Note: the PDK is modified. The flow below ran on ASAP7 with modified .lib files, in which the cells' delays, pin capacitances and power were randomly rescaled. The results are therefore not those of the original ASAP7. The other PDK files (.lef, .gds, wire RC) are unchanged.

File: config.mk
export PLATFORM = asap7
export DESIGN_NAME = stopwatch
export DESIGN_NICKNAME = d
export VERILOG_FILES = /design/src/rtl/stopwatch.sv
export SDC_FILE = /design/constraint.sdc
export NUM_CORES = 1
export LEC_CHECK = 0
export ABC_CLOCK_PERIOD_IN_PS = 251
export BC_NLDM_LIB_FILES = /design/modified/asap7sc7p5t_AO_RVT_FF_nldm_211120.lib /design/modified/asap7sc7p5t_INVBUF_RVT_FF_nldm_220122.lib /design/modified/asap7sc7p5t_OA_RVT_FF_nldm_211120.lib /design/modified/asap7sc7p5t_SIMPLE_RVT_FF_nldm_211120.lib /design/modified/asap7sc7p5t_SEQ_RVT_FF_nldm_220123.lib
export BUFFER_PORTS_ARGS = -buffer_cell BUFx2_ASAP7_75t_R
export CORE_AREA = 1.5 1.5 6.9 7.1
export CORNER = BC
export CTS_BUF_LIST = BUFx4_ASAP7_75t_R
export DETAILED_ROUTE_END_ITERATION = 8
export DIE_AREA = 0 0 8.4 8.6
export PLACE_DENSITY = 0.79
export SLEW_MARGIN = 10
export SYNTH_ARGS = -nofsm -noshare
export SYNTH_HDL_FRONTEND = slang
export SYNTH_SLANG_ARGS = --single-unit
export TNS_END_PERCENT = 100
File: constraint.sdc
# times in ps, capacitances in fF
create_clock -name Clk -period 251 [get_ports Clk]
set_input_delay 12.55 -clock Clk [delete_from_list [all_inputs] [get_ports Clk]]
set_output_delay 12.55 -clock Clk [all_outputs]
set_load 0.5 [all_outputs]
File: src/rtl/stopwatch.sv
// stopwatch: up-counting elapsed-time block with prescaled tick input,
// pause/resume, clear, and a lap-capture register with a one-cycle valid pulse.
// Optional feature: define STOPWATCH_SATURATE_EN to make `elapsed` saturate at
// all-ones with a sticky `overflow`; otherwise `elapsed` wraps and `overflow`
// pulses for the cycle in which the wrapped zero is visible.
module stopwatch #(
    parameter int WIDTH    = 8,
    parameter int PRESCALE = 1
) (
    input  logic             Clk,
    input  logic             Reset,
    input  logic             start,
    input  logic             stop,
    input  logic             clear,
    input  logic             tick,
    input  logic             lap_req,
    output logic [WIDTH-1:0] elapsed,
    output logic [WIDTH-1:0] lap,
    output logic             lap_valid,
    output logic             running,
    output logic             overflow
);

    localparam int            PW       = $clog2(PRESCALE + 1);
    localparam logic [PW-1:0] PRE_LAST = PW'(PRESCALE - 1);

    typedef enum logic [1:0] {
        ST_IDLE  = 2'd0,
        ST_RUN   = 2'd1,
        ST_PAUSE = 2'd2
    } state_t;

    state_t           r_state;
    state_t           w_next;
    logic [PW-1:0]    r_pre;
    logic [WIDTH-1:0] r_elapsed;
    logic [WIDTH-1:0] r_lap;
    logic             r_lap_valid;
    logic             r_running;
    logic             r_overflow;

    logic             w_count;
    logic             w_bump;
    logic             w_at_max;
    logic             w_capture;

    // A tick only counts while already in RUN; a same-cycle stop or clear wins.
    assign w_count   = (r_state == ST_RUN) && tick && !stop && !clear;
    assign w_bump    = w_count && (r_pre == PRE_LAST);
    assign w_at_max  = &r_elapsed;
    // Capture sees the registered count, i.e. the pre-increment value.
    assign w_capture = lap_req && !clear && (r_state != ST_IDLE);

    // State register.
    always_ff @(posedge Clk) begin
        if (!Reset) r_state <= ST_IDLE;
        else        r_state <= w_next;
    end

    // Next state: clear beats stop beats start; stop outside RUN holds state.
    always_comb begin
        w_next = r_state;
        if (clear) begin
            w_next = ST_IDLE;
        end else if (stop) begin
            if (r_state == ST_RUN) w_next = ST_PAUSE;
        end else if (start) begin
            w_next = ST_RUN;
        end
    end

    // Prescaler, elapsed count and overflow flag.
    always_ff @(posedge Clk) begin
        if (!Reset) begin
            r_pre      <= '0;
            r_elapsed  <= '0;
            r_overflow <= 1'b0;
        end else if (clear) begin
            r_pre      <= '0;
            r_elapsed  <= '0;
            r_overflow <= 1'b0;
        end else begin
            if (w_count) r_pre <= w_bump ? '0 : r_pre + 1'b1;
`ifdef STOPWATCH_SATURATE_EN
            if (w_bump) begin
                if (w_at_max) r_overflow <= 1'b1;
                else          r_elapsed  <= r_elapsed + 1'b1;
            end
`else
            r_overflow <= w_bump && w_at_max;
            if (w_bump) r_elapsed <= r_elapsed + 1'b1;
`endif
        end
    end

    // Lap register and its one-cycle valid pulse.
    always_ff @(posedge Clk) begin
        if (!Reset) begin
            r_lap       <= '0;
            r_lap_valid <= 1'b0;
        end else begin
            r_lap_valid <= w_capture;
            if (w_capture) r_lap <= r_elapsed;
        end
    end

    // Registered running flag, changing on the same edge as the state.
    always_ff @(posedge Clk) begin
        if (!Reset) r_running <= 1'b0;
        else        r_running <= (w_next == ST_RUN);
    end

    assign elapsed   = r_elapsed;
    assign lap       = r_lap;
    assign lap_valid = r_lap_valid;
    assign running   = r_running;
    assign overflow  = r_overflow;

endmodule

File: asap7_excerpts/config.mk
# Excerpt of asap7/config.mk
# A value set with ?= is a default, which the design's own settings replace.
export DONT_USE_CELLS          = *x1p*_ASAP7* *xp*_ASAP7*
export DONT_USE_CELLS          += SDF* ICG*
export IO_PLACER_H             ?= M4
export IO_PLACER_V             ?= M5
export MIN_ROUTING_LAYER       ?= M2
export MIN_CLK_ROUTING_LAYER   ?= M4
export MAX_ROUTING_LAYER       ?= M7
File: asap7_excerpts/tech.lef
# Excerpt of asap7/lef/asap7_tech_1x_201209.lef
LAYER M1
  TYPE ROUTING ;
  DIRECTION VERTICAL ;
  PITCH 0.036 ;
  WIDTH 0.018 ;
END M1
LAYER M2
  TYPE ROUTING ;
  DIRECTION HORIZONTAL ;
  WIDTH 0.018 ;
  PITCH 0.045 0.036 ;
END M2
LAYER M3
  TYPE ROUTING ;
  DIRECTION VERTICAL ;
  PITCH 0.036 ;
  WIDTH 0.018 ;
END M3
LAYER M4
  TYPE ROUTING ;
  DIRECTION HORIZONTAL ;
  PITCH 0.048 ;
  WIDTH 0.024 ;
END M4
LAYER M5
  TYPE ROUTING ;
  DIRECTION VERTICAL ;
  PITCH 0.048 ;
  WIDTH 0.024 ;
END M5
LAYER M6
  TYPE ROUTING ;
  DIRECTION HORIZONTAL ;
  PITCH 0.064 ;
  WIDTH 0.032 ;
END M6
LAYER M7
  TYPE ROUTING ;
  DIRECTION VERTICAL ;
  PITCH 0.064 ;
  WIDTH 0.032 ;
  TYPE ROUTING ;
  DIRECTION VERTICAL ;
END M7
# Excerpt of asap7/lef/asap7sc7p5t_28_R_1x_220121a.lef
SITE asap7sc7p5t
  CLASS CORE ;
  SIZE 0.054 BY 0.270 ;
END asap7sc7p5t
File: asap7_excerpts/setRC.tcl
# Excerpt of asap7/setRC.tcl
# Resistance in kohm and capacitance in fF, per um of wire. Final timing uses extracted values instead.
set_layer_rc -layer M2 -resistance 4.62311E-02 -capacitance 1.84542E-01
set_layer_rc -layer M3 -resistance 3.63251E-02 -capacitance 1.53955E-01
set_layer_rc -layer M4 -resistance 2.03083E-02 -capacitance 1.89434E-01
set_layer_rc -layer M5 -resistance 1.93005E-02 -capacitance 1.71593E-01
set_layer_rc -layer M6 -resistance 1.18619E-02 -capacitance 1.76146E-01
set_layer_rc -layer M7 -resistance 1.25311E-02 -capacitance 1.47030E-01
set_wire_rc -signal -resistance 3.23151E-02 -capacitance 1.73323E-01
set_wire_rc -clock -resistance 5.13971E-02 -capacitance 1.44549E-01
File: asap7_excerpts/modified/cells.lib
/* Modified .lib (not the original ASAP7 values) */
/* An excerpt, not the whole library; the values are the modified ones that the flow read. Cells:
   for some kinds of gate, the type with the most total area after synthesis (run 1). Some cells of
   the worst setup path after layout (run 1) are included. Delay tables are given for some arcs of
   that path, cut to the rows and columns near its slews and loads. Where several tables fit an
   arc's edges, the slowest sets its delay; tables that set no delay on this path are left out. The
   other tables are samples, cut to their first index points. Units and nominal conditions, the same
   in each file, are given once. Other cells, attributes and tables are omitted. */
/* /design/modified/asap7sc7p5t_AO_RVT_FF_nldm_211120.lib (modified) */
library (asap7sc7p5t_AO_RVT_FF_nldm_211120) {
  delay_model : table_lookup;
  capacitive_load_unit (1,ff);
  leakage_power_unit : "1pW";
  time_unit : "1ps";
  voltage_unit : "1V";
  input_threshold_pct_fall : 50;
  input_threshold_pct_rise : 50;
  nom_voltage : 0.77;
  output_threshold_pct_fall : 50;
  output_threshold_pct_rise : 50;
  slew_lower_threshold_pct_fall : 10;
  slew_lower_threshold_pct_rise : 10;
  slew_upper_threshold_pct_fall : 90;
  slew_upper_threshold_pct_rise : 90;
  lu_table_template (delay_template_7x7_x1) {
    variable_1 : input_net_transition;
    variable_2 : total_output_net_capacitance;
  }
  cell (AO21x1_ASAP7_75t_R) {
    area : 0.08748;
    pin (Y) {
      direction : output;
      function : "(A1 * A2) + (B)";
      max_capacitance : 46.08;
      timing () {
        related_pin : "B";
        timing_sense : positive_unate;
        timing_type : combinational;
        when : "(!A1 * A2)";
        cell_rise (delay_template_7x7_x1) {
          index_1 ("10, 20");
          index_2 ("0.72, 1.44");
          values ( \
            "15.8546, 18.6775", \
            "18.6974, 21.5787" \
          );
        }
      }
    }
    pin (A1) {
      direction : input;
      capacitance : 0.694409;
    }
    pin (A2) {
      direction : input;
      capacitance : 0.710274;
    }
    pin (B) {
      direction : input;
      capacitance : 0.710599;
    }
  }
  cell (AO31x2_ASAP7_75t_R) {
    area : 0.23328;
    leakage_power () {
      value : 222.521;
    }
    pin (Y) {
      direction : output;
      function : "(A1 * A2 * A3) + (B)";
      max_capacitance : 92.16;
    }
    pin (A1) {
      direction : input;
      capacitance : 1.385;
    }
    pin (A2) {
      direction : input;
      capacitance : 1.29659;
    }
    pin (A3) {
      direction : input;
      capacitance : 1.28531;
    }
    pin (B) {
      direction : input;
      capacitance : 1.11549;
    }
  }
}
/* /design/modified/asap7sc7p5t_INVBUF_RVT_FF_nldm_220122.lib (modified) */
library (asap7sc7p5t_INVBUF_RVT_FF_nldm_211120) {
  lu_table_template (delay_template_7x7_x1) {
    variable_1 : input_net_transition;
    variable_2 : total_output_net_capacitance;
  }
  power_lut_template (power_template_7x7_x1) {
    variable_1 : input_transition_time;
    variable_2 : total_output_net_capacitance;
  }
  cell (BUFx2_ASAP7_75t_R) {
    area : 0.0729;
    leakage_power () {
      value : 136.556;
    }
    pin (Y) {
      direction : output;
      function : "A";
      max_capacitance : 92.16;
      timing () {
        related_pin : "A";
        timing_sense : positive_unate;
        timing_type : combinational;
        cell_rise (delay_template_7x7_x1) {
          index_1 ("5, 10");
          index_2 ("1.44, 2.88, 5.76");
          values ( \
            "10.7797, 12.7225, 16.1674", \
            "12.075, 14.0128, 17.4598" \
          );
        }
      }
    }
    pin (A) {
      direction : input;
      capacitance : 0.669369;
    }
  }
  cell (INVx1_ASAP7_75t_R) {
    area : 0.04374;
    leakage_power () {
      value : 34.5732;
    }
    pin (Y) {
      direction : output;
      function : "!A";
      max_capacitance : 46.08;
      timing () {
        related_pin : "A";
        timing_sense : negative_unate;
        timing_type : combinational;
        cell_rise (delay_template_7x7_x1) {
          index_1 ("10, 20, 40, 80");
          index_2 ("2.88, 5.76");
          values ( \
            "9.94468, 15.9484", \
            "12.6987, 18.7055", \
            "16.9382, 24.1808", \
            "22.8002, 32.5506" \
          );
        }
      }
      internal_power () {
        related_pin : "A";
        rise_power (power_template_7x7_x1) {
          index_1 ("5, 10, 20");
          index_2 ("0.72, 1.44, 2.88");
          values ( \
            "0.224804, 0.231528, 0.237044", \
            "0.216448, 0.220494, 0.22459", \
            "0.219367, 0.220948, 0.222267" \
          );
        }
      }
    }
    pin (A) {
      direction : input;
      capacitance : 0.957202;
    }
  }
}
/* /design/modified/asap7sc7p5t_OA_RVT_FF_nldm_211120.lib (modified) */
library (asap7sc7p5t_OA_RVT_FF_nldm_211120) {
  lu_table_template (delay_template_7x7_x1) {
    variable_1 : input_net_transition;
    variable_2 : total_output_net_capacitance;
  }
  power_lut_template (power_template_7x7_x1) {
    variable_1 : input_transition_time;
    variable_2 : total_output_net_capacitance;
  }
  cell (OA211x2_ASAP7_75t_R) {
    area : 0.11664;
    leakage_power () {
      value : 246.109;
    }
    pin (Y) {
      direction : output;
      function : "(A1 * B * C) + (A2 * B * C)";
      max_capacitance : 92.16;
      timing () {
        related_pin : "A1";
        timing_sense : positive_unate;
        timing_type : combinational;
        cell_rise (delay_template_7x7_x1) {
          index_1 ("5, 10, 20");
          index_2 ("1.44, 2.88");
          values ( \
            "19.9398, 22.9108", \
            "21.4021, 24.2745", \
            "24.2175, 27.1597" \
          );
        }
      }
      internal_power () {
        related_pin : "C";
        when : "(!A1 * A2 * B)";
        rise_power (power_template_7x7_x1) {
          index_1 ("5, 10, 20");
          index_2 ("1.44, 2.88, 5.76");
          values ( \
            "0.220103, 0.225857, 0.234713", \
            "0.218061, 0.223621, 0.232553", \
            "0.215528, 0.220225, 0.222964" \
          );
        }
      }
    }
    pin (A1) {
      direction : input;
      capacitance : 0.741397;
    }
    pin (A2) {
      direction : input;
      capacitance : 0.781474;
    }
    pin (B) {
      direction : input;
      capacitance : 0.598713;
    }
    pin (C) {
      direction : input;
      capacitance : 0.612748;
    }
  }
}
/* /design/modified/asap7sc7p5t_SIMPLE_RVT_FF_nldm_211120.lib (modified) */
library (asap7sc7p5t_SIMPLE_RVT_FF_nldm_250407) {
  lu_table_template (delay_template_7x7) {
    variable_1 : input_net_transition;
    variable_2 : total_output_net_capacitance;
  }
  cell (AND3x1_ASAP7_75t_R) {
    area : 0.08748;
    cell_leakage_power : 128.32;
    leakage_power () {
      value : 128.32;
    }
    pin (Y) {
      direction : output;
      function : "(A * B * C)";
      max_capacitance : 46.08;
    }
    pin (A) {
      direction : input;
      capacitance : 0.836252;
    }
    pin (B) {
      direction : input;
      capacitance : 0.783932;
    }
    pin (C) {
      direction : input;
      capacitance : 0.826134;
    }
  }
  cell (AND4x2_ASAP7_75t_R) {
    area : 0.11664;
    pin (Y) {
      direction : output;
      function : "(A * B * C * D)";
      max_capacitance : 92.16;
      timing () {
        related_pin : "A";
        timing_sense : positive_unate;
        timing_type : combinational;
        cell_rise (delay_template_7x7) {
          index_1 ("20, 40");
          index_2 ("5.76, 11.52, 23.04");
          values ( \
            "48.921, 61.0265, 82.7407", \
            "55.5813, 67.7114, 89.4352" \
          );
        }
      }
    }
    pin (A) {
      direction : input;
      capacitance : 0.840765;
    }
    pin (B) {
      direction : input;
      capacitance : 0.785462;
    }
    pin (C) {
      direction : input;
      capacitance : 0.78255;
    }
    pin (D) {
      direction : input;
      capacitance : 0.805245;
    }
  }
  cell (AND5x1_ASAP7_75t_R) {
    area : 0.11664;
    pin (Y) {
      direction : output;
      function : "(A * B * C * D * E)";
      max_capacitance : 368.64;
      timing () {
        related_pin : "C";
        timing_sense : positive_unate;
        timing_type : combinational;
        cell_rise (delay_template_7x7) {
          index_1 ("40, 80");
          index_2 ("5.76, 11.52, 23.04");
          values ( \
            "63.8462, 85.4017, 126.576", \
            "69.4933, 91.373, 132.782" \
          );
        }
      }
    }
    pin (A) {
      direction : input;
      capacitance : 0.7242;
    }
    pin (B) {
      direction : input;
      capacitance : 0.66693;
    }
    pin (C) {
      direction : input;
      capacitance : 0.665121;
    }
    pin (D) {
      direction : input;
      capacitance : 0.664709;
    }
    pin (E) {
      direction : input;
      capacitance : 0.717318;
    }
  }
  cell (NAND2x1_ASAP7_75t_R) {
    area : 0.08748;
    cell_leakage_power : 81.7855;
    leakage_power () {
      value : 81.7855;
    }
    pin (Y) {
      direction : output;
      function : "(!A) + (!B)";
      max_capacitance : 46.08;
      timing () {
        related_pin : "A";
        timing_sense : negative_unate;
        timing_type : combinational;
        cell_rise (delay_template_7x7) {
          index_1 ("5, 10, 20");
          index_2 ("0.72, 1.44, 2.88");
          values ( \
            "7.98759, 10.0499, 14.0588", \
            "9.6758, 11.7504, 15.7866", \
            "12.6631, 15.1316, 19.3269" \
          );
        }
      }
    }
    pin (A) {
      direction : input;
      capacitance : 1.21925;
    }
    pin (B) {
      direction : input;
      capacitance : 1.22102;
    }
  }
  cell (NOR2x1_ASAP7_75t_R) {
    area : 0.08748;
    cell_leakage_power : 68.3506;
    leakage_power () {
      value : 68.3506;
    }
    pin (Y) {
      direction : output;
      function : "(!A * !B)";
      max_capacitance : 46.08;
      timing () {
        related_pin : "A";
        timing_sense : negative_unate;
        timing_type : combinational;
        cell_rise (delay_template_7x7) {
          index_1 ("5, 10, 20");
          index_2 ("0.72, 1.44, 2.88");
          values ( \
            "6.93307, 8.86336, 12.6387", \
            "8.1784, 10.1703, 13.9646", \
            "9.78279, 12.1577, 16.3737" \
          );
        }
      }
    }
    pin (A) {
      direction : input;
      capacitance : 1.14391;
    }
    pin (B) {
      direction : input;
      capacitance : 1.1594;
    }
  }
  cell (OR3x1_ASAP7_75t_R) {
    area : 0.08748;
    cell_leakage_power : 134.692;
    leakage_power () {
      value : 134.692;
    }
    pin (Y) {
      direction : output;
      function : "(A) + (B) + (C)";
      max_capacitance : 46.08;
      timing () {
        related_pin : "A";
        timing_sense : positive_unate;
        timing_type : combinational;
        cell_rise (delay_template_7x7) {
          index_1 ("5, 10, 20");
          index_2 ("0.72, 1.44, 2.88");
          values ( \
            "12.0825, 14.6, 19.3186", \
            "13.7846, 16.3052, 21.0329", \
            "16.1095, 18.6664, 23.4589" \
          );
        }
      }
    }
    pin (A) {
      direction : input;
      capacitance : 0.941321;
    }
    pin (B) {
      direction : input;
      capacitance : 0.882989;
    }
    pin (C) {
      direction : input;
      capacitance : 0.930626;
    }
  }
}
/* /design/modified/asap7sc7p5t_SEQ_RVT_FF_nldm_220123.lib (modified) */
library (asap7sc7p5t_SEQ_RVT_FF_nldm_220123) {
  lu_table_template (delay_template_7x7) {
    variable_1 : input_net_transition;
    variable_2 : total_output_net_capacitance;
  }
  power_lut_template (passive_power_template_7x1) {
    variable_1 : input_transition_time;
  }
  cell (DFFHQNx1_ASAP7_75t_R) {
    area : 0.2916;
    leakage_power () {
      value : 241.117;
    }
    pin (QN) {
      direction : output;
      function : "IQN";
      max_capacitance : 46.08;
      timing () {
        related_pin : "CLK";
        timing_sense : non_unate;
        timing_type : rising_edge;
        cell_fall (delay_template_7x7) {
          index_1 ("5, 10, 20");
          index_2 ("1.44, 2.88, 5.76, 11.52");
          values ( \
            "49.0309, 56.9447, 69.0829, 89.3282", \
            "51.1244, 59.0402, 71.177, 91.4022", \
            "54.8453, 62.7527, 74.8935, 95.1602" \
          );
        }
      }
    }
    pin (CLK) {
      direction : input;
      capacitance : 0.715154;
      internal_power () {
        when : "(!D * !QN)";
        fall_power (passive_power_template_7x1) {
          index_1 ("5, 10, 20");
          values ( \
            "0.58395, 0.579237, 0.575042" \
          );
        }
      }
    }
    pin (D) {
      direction : input;
      capacitance : 0.851249;
    }
    ff (IQN,IQNN) {
      clocked_on : "CLK";
      next_state : "!D";
    }
  }
}
(results with the modified .lib)
Word-level counts from Yosys, hierarchy flattened
Cells that the tools add are included.
{ "classes": {"add_sub_neg": 2, "n_eq_ne": 2, "muxes": 5, "bitwise_logic": 2, "n_reduce_logical": 12} }
{ "ops": {"columns": ["cell", "n"], "rows": [
  ["8-bit by 1-bit adder with 8-bit output (second input constant)", 1],
  ["2-bit two-way mux", 4],
  ["8-bit AND reduction", 1],
  ["1-bit logical AND", 7],
  ["2-bit by 1-bit equality test with 1-bit output (second input constant)", 2],
  ["1-bit logical NOT", 2],
  ["1-bit NOT", 2],
  ["2-bit nonzero test", 1],
  ["2-bit OR reduction", 1],
  ["1-bit adder (second input constant)", 1],
  ["1-bit two-way mux", 1]
]} }
{ "totals": {"reg_bits": 22, "inputBits": 7, "out_inout_bits": 19, "wordCells": 30} }

Longest topological paths before layout
Gate-level depths: netlist (run 1).
{ "logic_depth": {"word_depth": 6, "mapped_depth": 6, "depth_no_buf": 4} }

Worst setup path after synthesis (run 1)
OpenSTA, ideal clock, no wires.
{ "synth_timing": {"path_type": "flip-flop to flip-flop", "from": "register r_elapsed[0], in the netlist elapsed[0]", "to": "register r_elapsed[7], in the netlist elapsed[7]", "setup_time_ps": 11.6, "arrival_time_ps": 206.7, "required_ps": 239.4, "slack_ps": 32.7, "stages_incl_launch_ff": 5, "n_path_buf": 0, "cell_sequence": "DFFHQNx1 OR4x2 OR2x2 OR4x1 AND3x2"} }
{ "synth_between": {"elab_chain_len": 1} }
{ "synth_lines": {"columns": ["item", "line", "text"], "rows": [
  ["from (decl)", "36", "logic [WIDTH-1:0] r_elapsed;"],
  ["from (signal assigned)", "91", "if (w_bump) r_elapsed <= r_elapsed + 1'b1;"],
  ["8-bit by 1-bit adder with 8-bit output", "91", null]
]} }
Every way passes these cells.
A chain may end at the register's enable or synchronous reset.

Worst setup path in the final report (run 1)
{ "layout_timing": {"from": "register r_state[0]", "to": "register r_elapsed[2], in the netlist elapsed[2]"} }
{ "layout_between": {"elab_chain_len": 5} }
{ "layout_lines": {"columns": ["item", "line", "text"], "rows": [
  ["from (decl)", "33", "state_t r_state;"],
  ["from (signal assigned)", "57", "else r_state <= w_next;"],
  ["2-bit by 1-bit equality test with 1-bit output", "48", "assign w_count = (r_state == ST_RUN) && tick && !stop && !clear;"],
  ["1-bit logical AND (3 in a row)", "48", null],
  ["1-bit logical AND", "49", "assign w_bump = w_count && (r_pre == PRE_LAST);"]
]} }
Every way passes these cells.

Use of the excerpt's cells after synthesis (run 1)
{ "synth_cell_usage": {"columns": ["cell_type", "n", "total_area_um2"], "rows": [
  ["DFFHQNx1", 22, 6.415],
  ["OA211x2", 10, 1.166],
  ["INVx1", 26, 1.137],
  ["NAND2x1", 10, 0.875],
  ["AND3x1", 9, 0.787],
  ["AO31x2", 3, 0.700],
  ["AO21x1", 7, 0.612],
  ["NOR2x1", 6, 0.525],
  ["OR3x1", 6, 0.525],
  ["BUFx2", 4, 0.292],
  ["AND4x2", 1, 0.117],
  ["AND5x1", 1, 0.117],
  ["other types (10)", 19, 1.983],
  ["total", 124, 15.251]
]} }

Slew, load and delay along the final worst setup path (run 1)
Loads are pin plus wire capacitance. Wire resistance can move a delay away from a plain table lookup.
{ "layout_launch": {"path_type": "flip-flop to flip-flop", "launch_clk_at_ps": 34.6} }
{ "layout_arcs": {"columns": ["cell_type", "arc", "edge_in_out", "wire_delay_in_ps", "input_transition_ps", "fanout", "load_fF", "cell_delay_ps"], "rows": [
  ["DFFHQNx1", "CLK -> QN", "rise -> fall", 0.0, 18.4, 3, 3.20, 63.4],
  ["INVx1", "A -> Y", "fall -> rise", 0.3, 36.6, 4, 3.48, 17.5],
  ["AND4x2", "A -> Y", "rise -> rise", 0.3, 23.3, 7, 8.35, 54.5],
  ["AND5x1", "C -> Y", "rise -> rise", 2.2, 47.6, 1, 0.79, 46.3],
  ["AO21x1", "B -> Y", "rise -> rise", 0.1, 17.8, 1, 0.91, 18.8]
]} }
{ "layout_capture": {"arrival_time_ps": 237.9, "required_ps": 276.4, "slack_ps": 38.5} }

(results with the modified .lib)
==> results of run 1 <==
-- final timing paths --
path | startpoint | end | cells past startpoint
worst max register to register | r_state[0]$_SDFF_PN0_ | elapsed[2]$_SDFFE_PP0P_ | 4
worst min-delay path | start | running$_SDFF_PN0_ | 3
worst max-delay path | r_state[0]$_SDFF_PN0_ | elapsed[2]$_SDFFE_PP0P_ | 4
worst min register to register | elapsed[3]$_SDFFE_PP0P_ | elapsed[3]$_SDFFE_PP0P_ | 2
-- placed cells by master (no fill, tap or decap) --
cell / n
AO21x1: 7
INVx2: 1
DFFHQNx1: 22
OA21x2: 2
BUFx3: 5
OR2x2: 2
AND3x2: 1
OA211x2: 10
OR4x1: 1
AND3x1: 9
AOI21x1: 1
AND4x1: 2
BUFx4: 3
NOR2x1: 6
AND4x2: 1
INVx1: 26
AND5x1: 1
NAND2x1: 10
OR3x1: 6
OAI21x1: 1
BUFx2: 26
AO31x2: 3
OR4x2: 4
AND2x2: 4
-- cells by family after synthesis --
group           after synthesis
flops                        22
compound gates               24
simple gates                 47
buf+inv                      31
-- registers in the layout, summed over array words and instances (netlist names) --
name,count
lap_valid,1
lap,8
r_pre,1
running,1
overflow,1
r_state,2
elapsed,8
-- critical path: cells and delay by family (launching register included) --
kind | cells | cell delay, ps
AO/OA/AOI/OAI | 1 | 19
buffers and inverters | 1 | 18
flip-flops | 1 | 63
AND/OR/NAND/NOR | 2 | 101
-- routing by layer --
| metal | vias up | wire (um) | global-route usage, % |
|---|---|---|---|
| M1 | 472 | - | - |
| M2 | 573 | 103 | 10.1 |
| M3 | 71 | 127 | 9.61 |
| M4 | 22 | 24 | 1.69 |
| M5 | 0 | 16 | 2.34 |
| M6 | 0 | 0 | 0 |
| M7 | - | 0 | 0 |
-- where the power goes --
group	switching [mW]	total (mW)	internal, mW
combinational	0.0113	0.0195	0.00817
sequential	0.000716	0.107	0.107
clock	0.0533	0.0872	0.0339
-- cell type report --
class | count | area, um2
Clock buffer | 3 | 0.306
Clock inverter | 1 | 0.0583
Fill cell | 165 | 10.2
Inverter | 26 | 1.14
Multi-Input combinational cell | 71 | 7.26
Sequential cell | 22 | 6.42
Tap cell | 40 | 1.17
Timing Repair Buffer | 31 | 2.33
==> flow_summary.yaml, run 1 <==
status:
  status: "complete, no violations"
timing:
  clock_skew_ps: 1.91
  hold_slack_ps: 6.13
  period_share_pct: 84.7
  tns_ps: 0
  slew_viol_final: 0
  fmax_mhz: 4710
  fin_ws_ps: 38.5
  finalSetupViolCount: 0
  tightest_slew_ps: 68.1
  period_needed_ps: 213
  max_slew_margin_pct: 78.7
  hold_viol: 0
  grt_setup_unrepaired: "false"
place:
  pre_cts_ws_ps: 35.8
  place_hpwl_um: 213
  portBuffers: 25
  finalWeightedCongestion: 0.482
  placed_area_um2: 18.2
  dp.cells: 189
routing:
  wl_per_cell_um: 1.40
  drt-vias-per-instance: 5.87
  drc_errors: 0
  num_vias: 1138
  antenna_left: 0
  drtIter0Drc: 39
  drt-total-wl_um: 272
  dr.pass1.iters: 2
synthesis:
  syn-num-nets: 131
  synth_comb_area_leader: "simple AND/OR/NAND/NOR gates"
  synth_fa_ha_area_share_pct: 0
  ys_ff_latch: 22
  synthTopCellsByArea: "DFFHQNx1, OA211x2, INVx1, NAND2x1, AND3x1"
  yosysSeqAreaShare_pct: 42.1
  netlist_instances: 124
  synth_area_um2: 15.3
  synthSimpleGateAreaFrac_pct: 28.5
  synth_warnings: 1
  post-synth-top-count-cell: "INVx1"
  synth_xor_area_share_pct: 0
  async_flop_share_pct: 0
  synth-compound-area-share_pct: 19.1
  synth_area_leader_cell: "DFFHQNx1"
  synthFlopType: "DFFHQNx1"
  synthDistinctLibCells: 22
  postSynthAreaPerCell_um2: 0.123
  synth_top_cell_area_share_pct: 42.1
  synth_common_cells: "INVx1, DFFHQNx1, NAND2x1, OA211x2, AND3x1"
floorplanning:
  rows: 20
  die-area_um2: 72.2
  die_y_um: 8.60
  start_util_pct: 52.8
  die_w_um: 8.40
  pin_count: 26
  core_um2: 28.9
setup_path:
  rrSetupSlack_ps: 38
  critical_path_class: "reg -> reg"
  critPathMaxStageDelay_ps: 63
  cp_cell_sequence: "INVx1 -> AND4x2 -> AND5x1 -> AO21x1"
  worstPathMaxFanout: 7
  crit_slowest_cell: "DFFHQNx1"
  required_ps: 276
  setup.worst_path.end_class: "register"
  startpoint_type: "register"
  crit_arrival_ps: 238
power:
  leakage_nw: 20.5
  cellPowerDensity_nw_per_um2: 11500
  total_power_uw: 214
  max-vdd-ir-drop_mv: 6.42
clocking:
  root_buffer: "BUFx4"
  numCtsBuffers: 3
  insertion_delay_ps: 35
  cts_buffer_depth: 2
  cts.hold.buffers_added: 1
  clkSinkCount: 22
  tritoncts: "built"
  cts_setup_buffers: 0
  clk_pin_slew_ps: 18
  cts_resized: 0
  htreeDepth: 1
layout:
  final_area_um2: 18.7
  fin_util_pct: 64.7
  nets: 162
  drive_gt1_share_pct: 40.3
  diodes: 0
  fin_cells: 194
  area_delta_synth_final_pct: 22.5
global_route:
  grt_max_degree: 18
  overflow: 0
  grt_pass1_wl_um: 464
  grt_pass1_vias: 1084
  track_usage_pct: 4.87
run:
  maxCapViolations: 0
min_path:
  min_path_type: "in -> reg"
(Power assumes the default switching activity.)
==> run 2, diff against run 1 <==
- ABC_CLOCK_PERIOD_IN_PS: 251 -> 205
- clock period: 251 -> 205 ps (I/O delays scaled with it)
(results with the modified .lib)
==> run 2 against run 1 <==
Die area is the same. Register-to-register slack got worse by 31 ps. Clock skew is 0.67 ps higher. Count of clock-buffer cells in the layout is 1 higher. Cell area rose by 5.5%. Sequential share of layout area down 1.7 points. Flip-flop and latch count unchanged. Largest power group unchanged. Highest routed layer unchanged.
==> flow_summary.yaml, run 2 (synthesis results as in run 1) <==
routing:
  routedLengthm2_um: 114
  drt-vias-per-instance: 5.65
  antenna_left: 0
  wl_m3_um: 143
  drtIter0Drc: 23
  drc_errors: 0
  dr.pass1.iters: 4
  wl_per_cell_um: 1.43
  drt-total-wl_um: 294
  dr_wl_m4_um: 21
  num_vias: 1159
min_path:
  holdCritStartpoint: "start"
  whs_endpoint: "running$_SDFF_PN0_"
  min_path_type: "in -> reg"
  hold_depth: 3
setup_path:
  rrSetupSlack_ps: 8
  critPathMaxStageDelay_ps: 63
  r2r-end: "elapsed[4]$_SDFFE_PP0P_"
  required_ps: 226
  r2r_cells: 5
  crit_slowest_cell: "DFFHQNx1"
  setup.worst_path.end_class: "register"
  critPathLaunch: "r_state[0]$_SDFF_PN0_"
  startpoint_type: "register"
  cp_cell_sequence: "INVx1 -> AND4x2 -> BUFx3 -> AO31x2 -> AND3x1"
  critical_path_class: "reg -> reg"
  worstReg2RegStart: "r_state[0]$_SDFF_PN0_"
  worstPathMaxFanout: 4
  crit_arrival_ps: 218
clocking:
  htreeDepth: 1
  cts_buffer_depth: 2
  numCtsBuffers: 3
  clk_pin_slew_ps: 18
  cts_resized: 0
  root_buffer: "BUFx4"
  tritoncts: "built"
  clkSinkCount: 22
  insertion_delay_ps: 35
global_route:
  grt_max_degree: 18
  track_usage_pct: 5.37
  overflow: 0
  grt_pass1_wl_um: 502
  grt_pass1_vias: 1161
run:
  maxCapViolations: 0
power:
  total_power_uw: 272
  leakage_nw: 22.7
  max-vdd-ir-drop_mv: 9.43
  cellPowerDensity_nw_per_um2: 13800
timing:
  hold_slack_ps: 4.28
  period_needed_ps: 197
  grt_setup_unrepaired: "false"
  fmax_mhz: 5070
  hold_viol: 0
  max_slew_margin_pct: 79.3
  tns_ps: 0
  finalSetupViolCount: 0
  fin_ws_ps: 7.84
  period_share_pct: 96.2
  tightest_slew_ps: 66.1
  slew_viol_final: 0
  clock_skew_ps: 2.58
floorplanning:
  core_um2: 28.9
  die_y_um: 8.60
  rows: 20
  pin_count: 26
  die_w_um: 8.40
  start_util_pct: 52.8
  die-area_um2: 72.2
place:
  portBuffers: 25
  finalWeightedCongestion: 0.472
  pre_cts_ws_ps: 8.91
  place_hpwl_um: 239
layout:
  diodes: 0
  fill_cells: 153
  most-common-layout-cells: "INVx1, BUFx2, DFFHQNx1"
  area_delta_synth_final_pct: 29.2
  drive_gt1_share_pct: 44.8
  nets: 173
status:
  status: "complete, no violations"
## run 2: cell types whose count changed in the layout (fill, tap and decap cells not counted)
cell | before | now
BUFx3 | 5 | 16
BUFx4 | 3 | 4
DFFHQNx1 | 22 | 21
DFFHQNx2 | 0 | 1
INVx2 | 1 | 0
## run 2: report_power, final
group	switching [mW]	leakage, nW	internal, mW
clock network	0.0619	0.478	0.0518
registers	0.000845	5.88	0.131
logic	0.0144	16.3	0.0119
## run 2: worst max-delay path by stage
stage | end | slack [ps] | cells after the start
global placement | elapsed[7]$_SDFFE_PP0P_ | 11 | 5
CTS | elapsed[4]$_SDFFE_PP0P_ | 9 | 5
global route | elapsed[4]$_SDFFE_PP0P_ | 5 | 5
floorplan | elapsed[7]$_SDFFE_PP0P_ | -9 | 4
finish | elapsed[4]$_SDFFE_PP0P_ | 8 | 5
detailed placement | elapsed[6]$_SDFFE_PP0P_ | 9 | 4
## run 2: repair_timing
item | 4_1_cts | 5_1_grt
hold endpoints to repair | 1 | 0
setup buffers | 0 | 0
hold buffers | 1 | 0
## run 2: layout make-up
type / instances / area [um2] / share of cell area, %
Multi-Input combinational cell: 71 / 7.26 / 36.9
Sequential cell: 22 / 6.43 / 32.6
Clock buffer: 4 / 0.408 / 2.07
Timing Repair Buffer: 42 / 3.30 / 16.7
Inverter: 26 / 1.14 / 5.77
Tap cell: 40 / 1.17 / 5.92
## run 2: metal layers
| layer | global-route usage (%) | up-vias | share of wire [%] |
|---|---|---|---|
| M5 | 2.57 | 0 | 5.4 |
| M2 | 11.3 | 589 | 39 |
| M7 | 0 | - | 0 |
| M1 | - | 494 | - |
| M4 | 1.69 | 18 | 7.1 |
| M6 | 0 | 0 | 0 |
| M3 | 10.7 | 58 | 49 |
## run 2: stage by stage
| stage | util, % | area [um2] | std cells |
|---|---|---|---|
| after floorplan | - | 15.3 | 124 |
| after global placement | 66.6 | 19.2 | 200 |
| after detailed placement | 66.6 | 19.2 | 200 |
| after CTS | 68.2 | 19.7 | 205 |
| after global routing | 68.2 | 19.7 | 205 |
| final | 68.2 | 19.7 | 205 |
## run 2: worst max-delay path: cells and delay by family, from the launching register on
| family | cells | cell delay, ps |
|---|---|---|
| DFF | 1 | 63 |
| and+or+nand+nor | 2 | 68 |
| buffers and inverters | 2 | 30 |
| AOI/OAI and AO/OA | 1 | 21 |
==> run 3, diff against run 2 <==
- PLACE_DENSITY: 0.79 -> 0.77
(results with the modified .lib)
==> run 3 against run 2 <==
Via count increased by 3.6%. Sequential share of layout area increased by 0.15 points. Global-route usage decreased by 0.35 points. Register-to-register slack got worse by 5 ps. Die area unchanged. Flip-flop and latch count unchanged. First-iteration DRC count increased by 8.7%. Sequential power about the same. Routed wire length decreased by 2.0%. Clock power about the same. Cell area decreased by 0.44%.
==> flow_summary.yaml, run 3 (synthesis results as in run 1) <==
global_route:
  grt_max_degree: 18
  overflow: 0
  grt_pass1_vias: 1150
  track_usage_pct: 5.02
  grt_pass1_wl_um: 479
clocking:
  numCtsBuffers: 3
  clkSinkCount: 22
  cts_resized: 0
  root_buffer: "BUFx4"
  insertion_delay_ps: 35
  htreeDepth: 1
  cts_buffer_depth: 2
  clk_pin_slew_ps: 18
  tritoncts: "built"
floorplanning:
  die_y_um: 8.60
  pin_count: 26
  die_w_um: 8.40
  die-area_um2: 72.2
  rows: 20
  core_um2: 28.9
  start_util_pct: 52.8
timing:
  fmax_mhz: 4950
  max_slew_margin_pct: 79.1
  grt_setup_unrepaired: "false"
  hold_viol: 0
  clock_skew_ps: 2.79
  tns_ps: 0
  period_share_pct: 98.5
  tightest_slew_ps: 66.8
  slew_viol_final: 0
  period_needed_ps: 202
  finalSetupViolCount: 0
setup_path:
  critPathLaunch: "elapsed[0]$_SDFFE_PP0P_"
  crit_slowest_cell: "DFFHQNx2"
  cp_num_cells: 5
  worstPathMaxFanout: 6
  worst-path-buf-inv: 2
  critical_path_class: "reg -> reg"
  critPathMaxStageDelay_ps: 62
  startpoint_type: "register"
  cp_cell_sequence: "OR4x2 -> BUFx3 -> INVx1 -> AO31x2 -> AND3x1"
  required_ps: 227
  setup.worst_path.end_class: "register"
  worstReg2RegStart: "elapsed[0]$_SDFFE_PP0P_"
  rrSetupSlack_ps: 3
  crit_arrival_ps: 224
  r2r_cells: 5
  critPathTopFamily: "simple AND/OR/NAND/NOR gates"
  r2r-end: "elapsed[4]$_SDFFE_PP0P_"
min_path:
  min_path_type: "in -> reg"
  holdCritStartpoint: "start"
  whs_endpoint: "running$_SDFF_PN0_"
  hold_depth: 3
routing:
  drt-vias-per-instance: 5.89
  dr_wl_m4_um: 19
  routedLengthm2_um: 112
  dr.pass1.iters: 2
  wl_per_cell_um: 1.41
  drc_errors: 0
  antenna_left: 0
  drt-total-wl_um: 288
  drtIter0Drc: 25
  wl_m3_um: 137
  routed.top_layer: "M5"
  num_vias: 1201
layout:
  seqCellArea_um2: 6.43
  drive_gt1_share_pct: 44.5
  fin_cells: 204
  most-common-layout-cells: "INVx1, BUFx2, DFFHQNx1"
  nets: 172
  multi_input_area_um2: 7.26
  diodes: 0
  area_delta_synth_final_pct: 28.6
  fin_util_pct: 67.9
  fill_cells: 154
place:
  dp.cells: 199
  place_hpwl_um: 238
  finalWeightedCongestion: 0.487
  portBuffers: 25
power:
  leakage_nw: 22.5
  switching_share_pct: 28.3
  p_clk_share_pct: 41.9
  sequentialPowerShare_pct: 48.6
  comb_power_share_pct: 9.5
  power.switching_uw: 76.5
  cellPowerDensity_nw_per_um2: 13800
  max-vdd-ir-drop_mv: 9.26
  cell_internal_pwr_uw: 194
status:
  status: "complete, no violations"
run:
  maxCapViolations: 0
-- run 3: timing repair --
item | in CTS | in global routing
setup buffers | 0 | 0
endpoints found under the hold margin | 1 | 0
hold buffers | 1 | 0
-- run 3: layout make-up --
| cell class | count | share of cell area [%] |
|---|---|---|
| clock buffer | 4 | 2.08 |
| inverter | 26 | 5.80 |
| multi-input combinational | 71 | 37.0 |
| sequential | 22 | 32.8 |
| tap | 40 | 5.95 |
| timing repair buffer | 41 | 16.4 |
-- run 3: power by group through the flow --
stage | sequential, mW | combinational [mW] | clock, mW
after global routing | 0.132 | 0.0266 | 0.119
final | 0.132 | 0.0257 | 0.113
after floorplan | 0.137 | 0.0175 | 0
after CTS | 0.132 | 0.0257 | 0.114
after global placement | 0.136 | 0.0249 | 0
after detailed placement | 0.136 | 0.0251 | 0
-- run 3: stage by stage --
step | area, um2 | setup slack [ps] | total power [mW] | hold slack (ps)
after CTS | 19.6 | 3.67 | 0.271 | 3.88
final | 19.6 | 3.11 | 0.271 | 4.63
after detailed placement | 19.1 | 4.19 | 0.162 | 36.1
after global routing | 19.6 | 1.59 | 0.277 | 4.46
after global placement | 19.1 | 6.34 | 0.161 | 35.4
after floorplan | 15.3 | -9.45 | 0.154 | 22.1
-- run 3: worst max path at each step --
stage	end	slack (ps)
final	elapsed[4]$_SDFFE_PP0P_	3
after global routing	elapsed[4]$_SDFFE_PP0P_	2
after CTS	elapsed[4]$_SDFFE_PP0P_	4
after detailed placement	elapsed[5]$_SDFFE_PP0P_	4
after global placement	elapsed[4]$_SDFFE_PP0P_	6
after floorplan	elapsed[7]$_SDFFE_PP0P_	-9
-- run 3: worst min-delay path: cells and delay by family --
kind            cells  cell delay [ps]
compound gates      1               17
simple gates        1               18
buf+inv             1               11
-- run 3: layer usage --
| metal | GRT usage (%) | vias to the layer above |
|---|---|---|
| M3 | 9.94 | 62 |
| M5 | 2.68 | 0 |
| M7 | 0 | - |
| M1 | - | 492 |
| M4 | 1.34 | 20 |
| M2 | 10.5 | 627 |
| M6 | 0 | 0 |
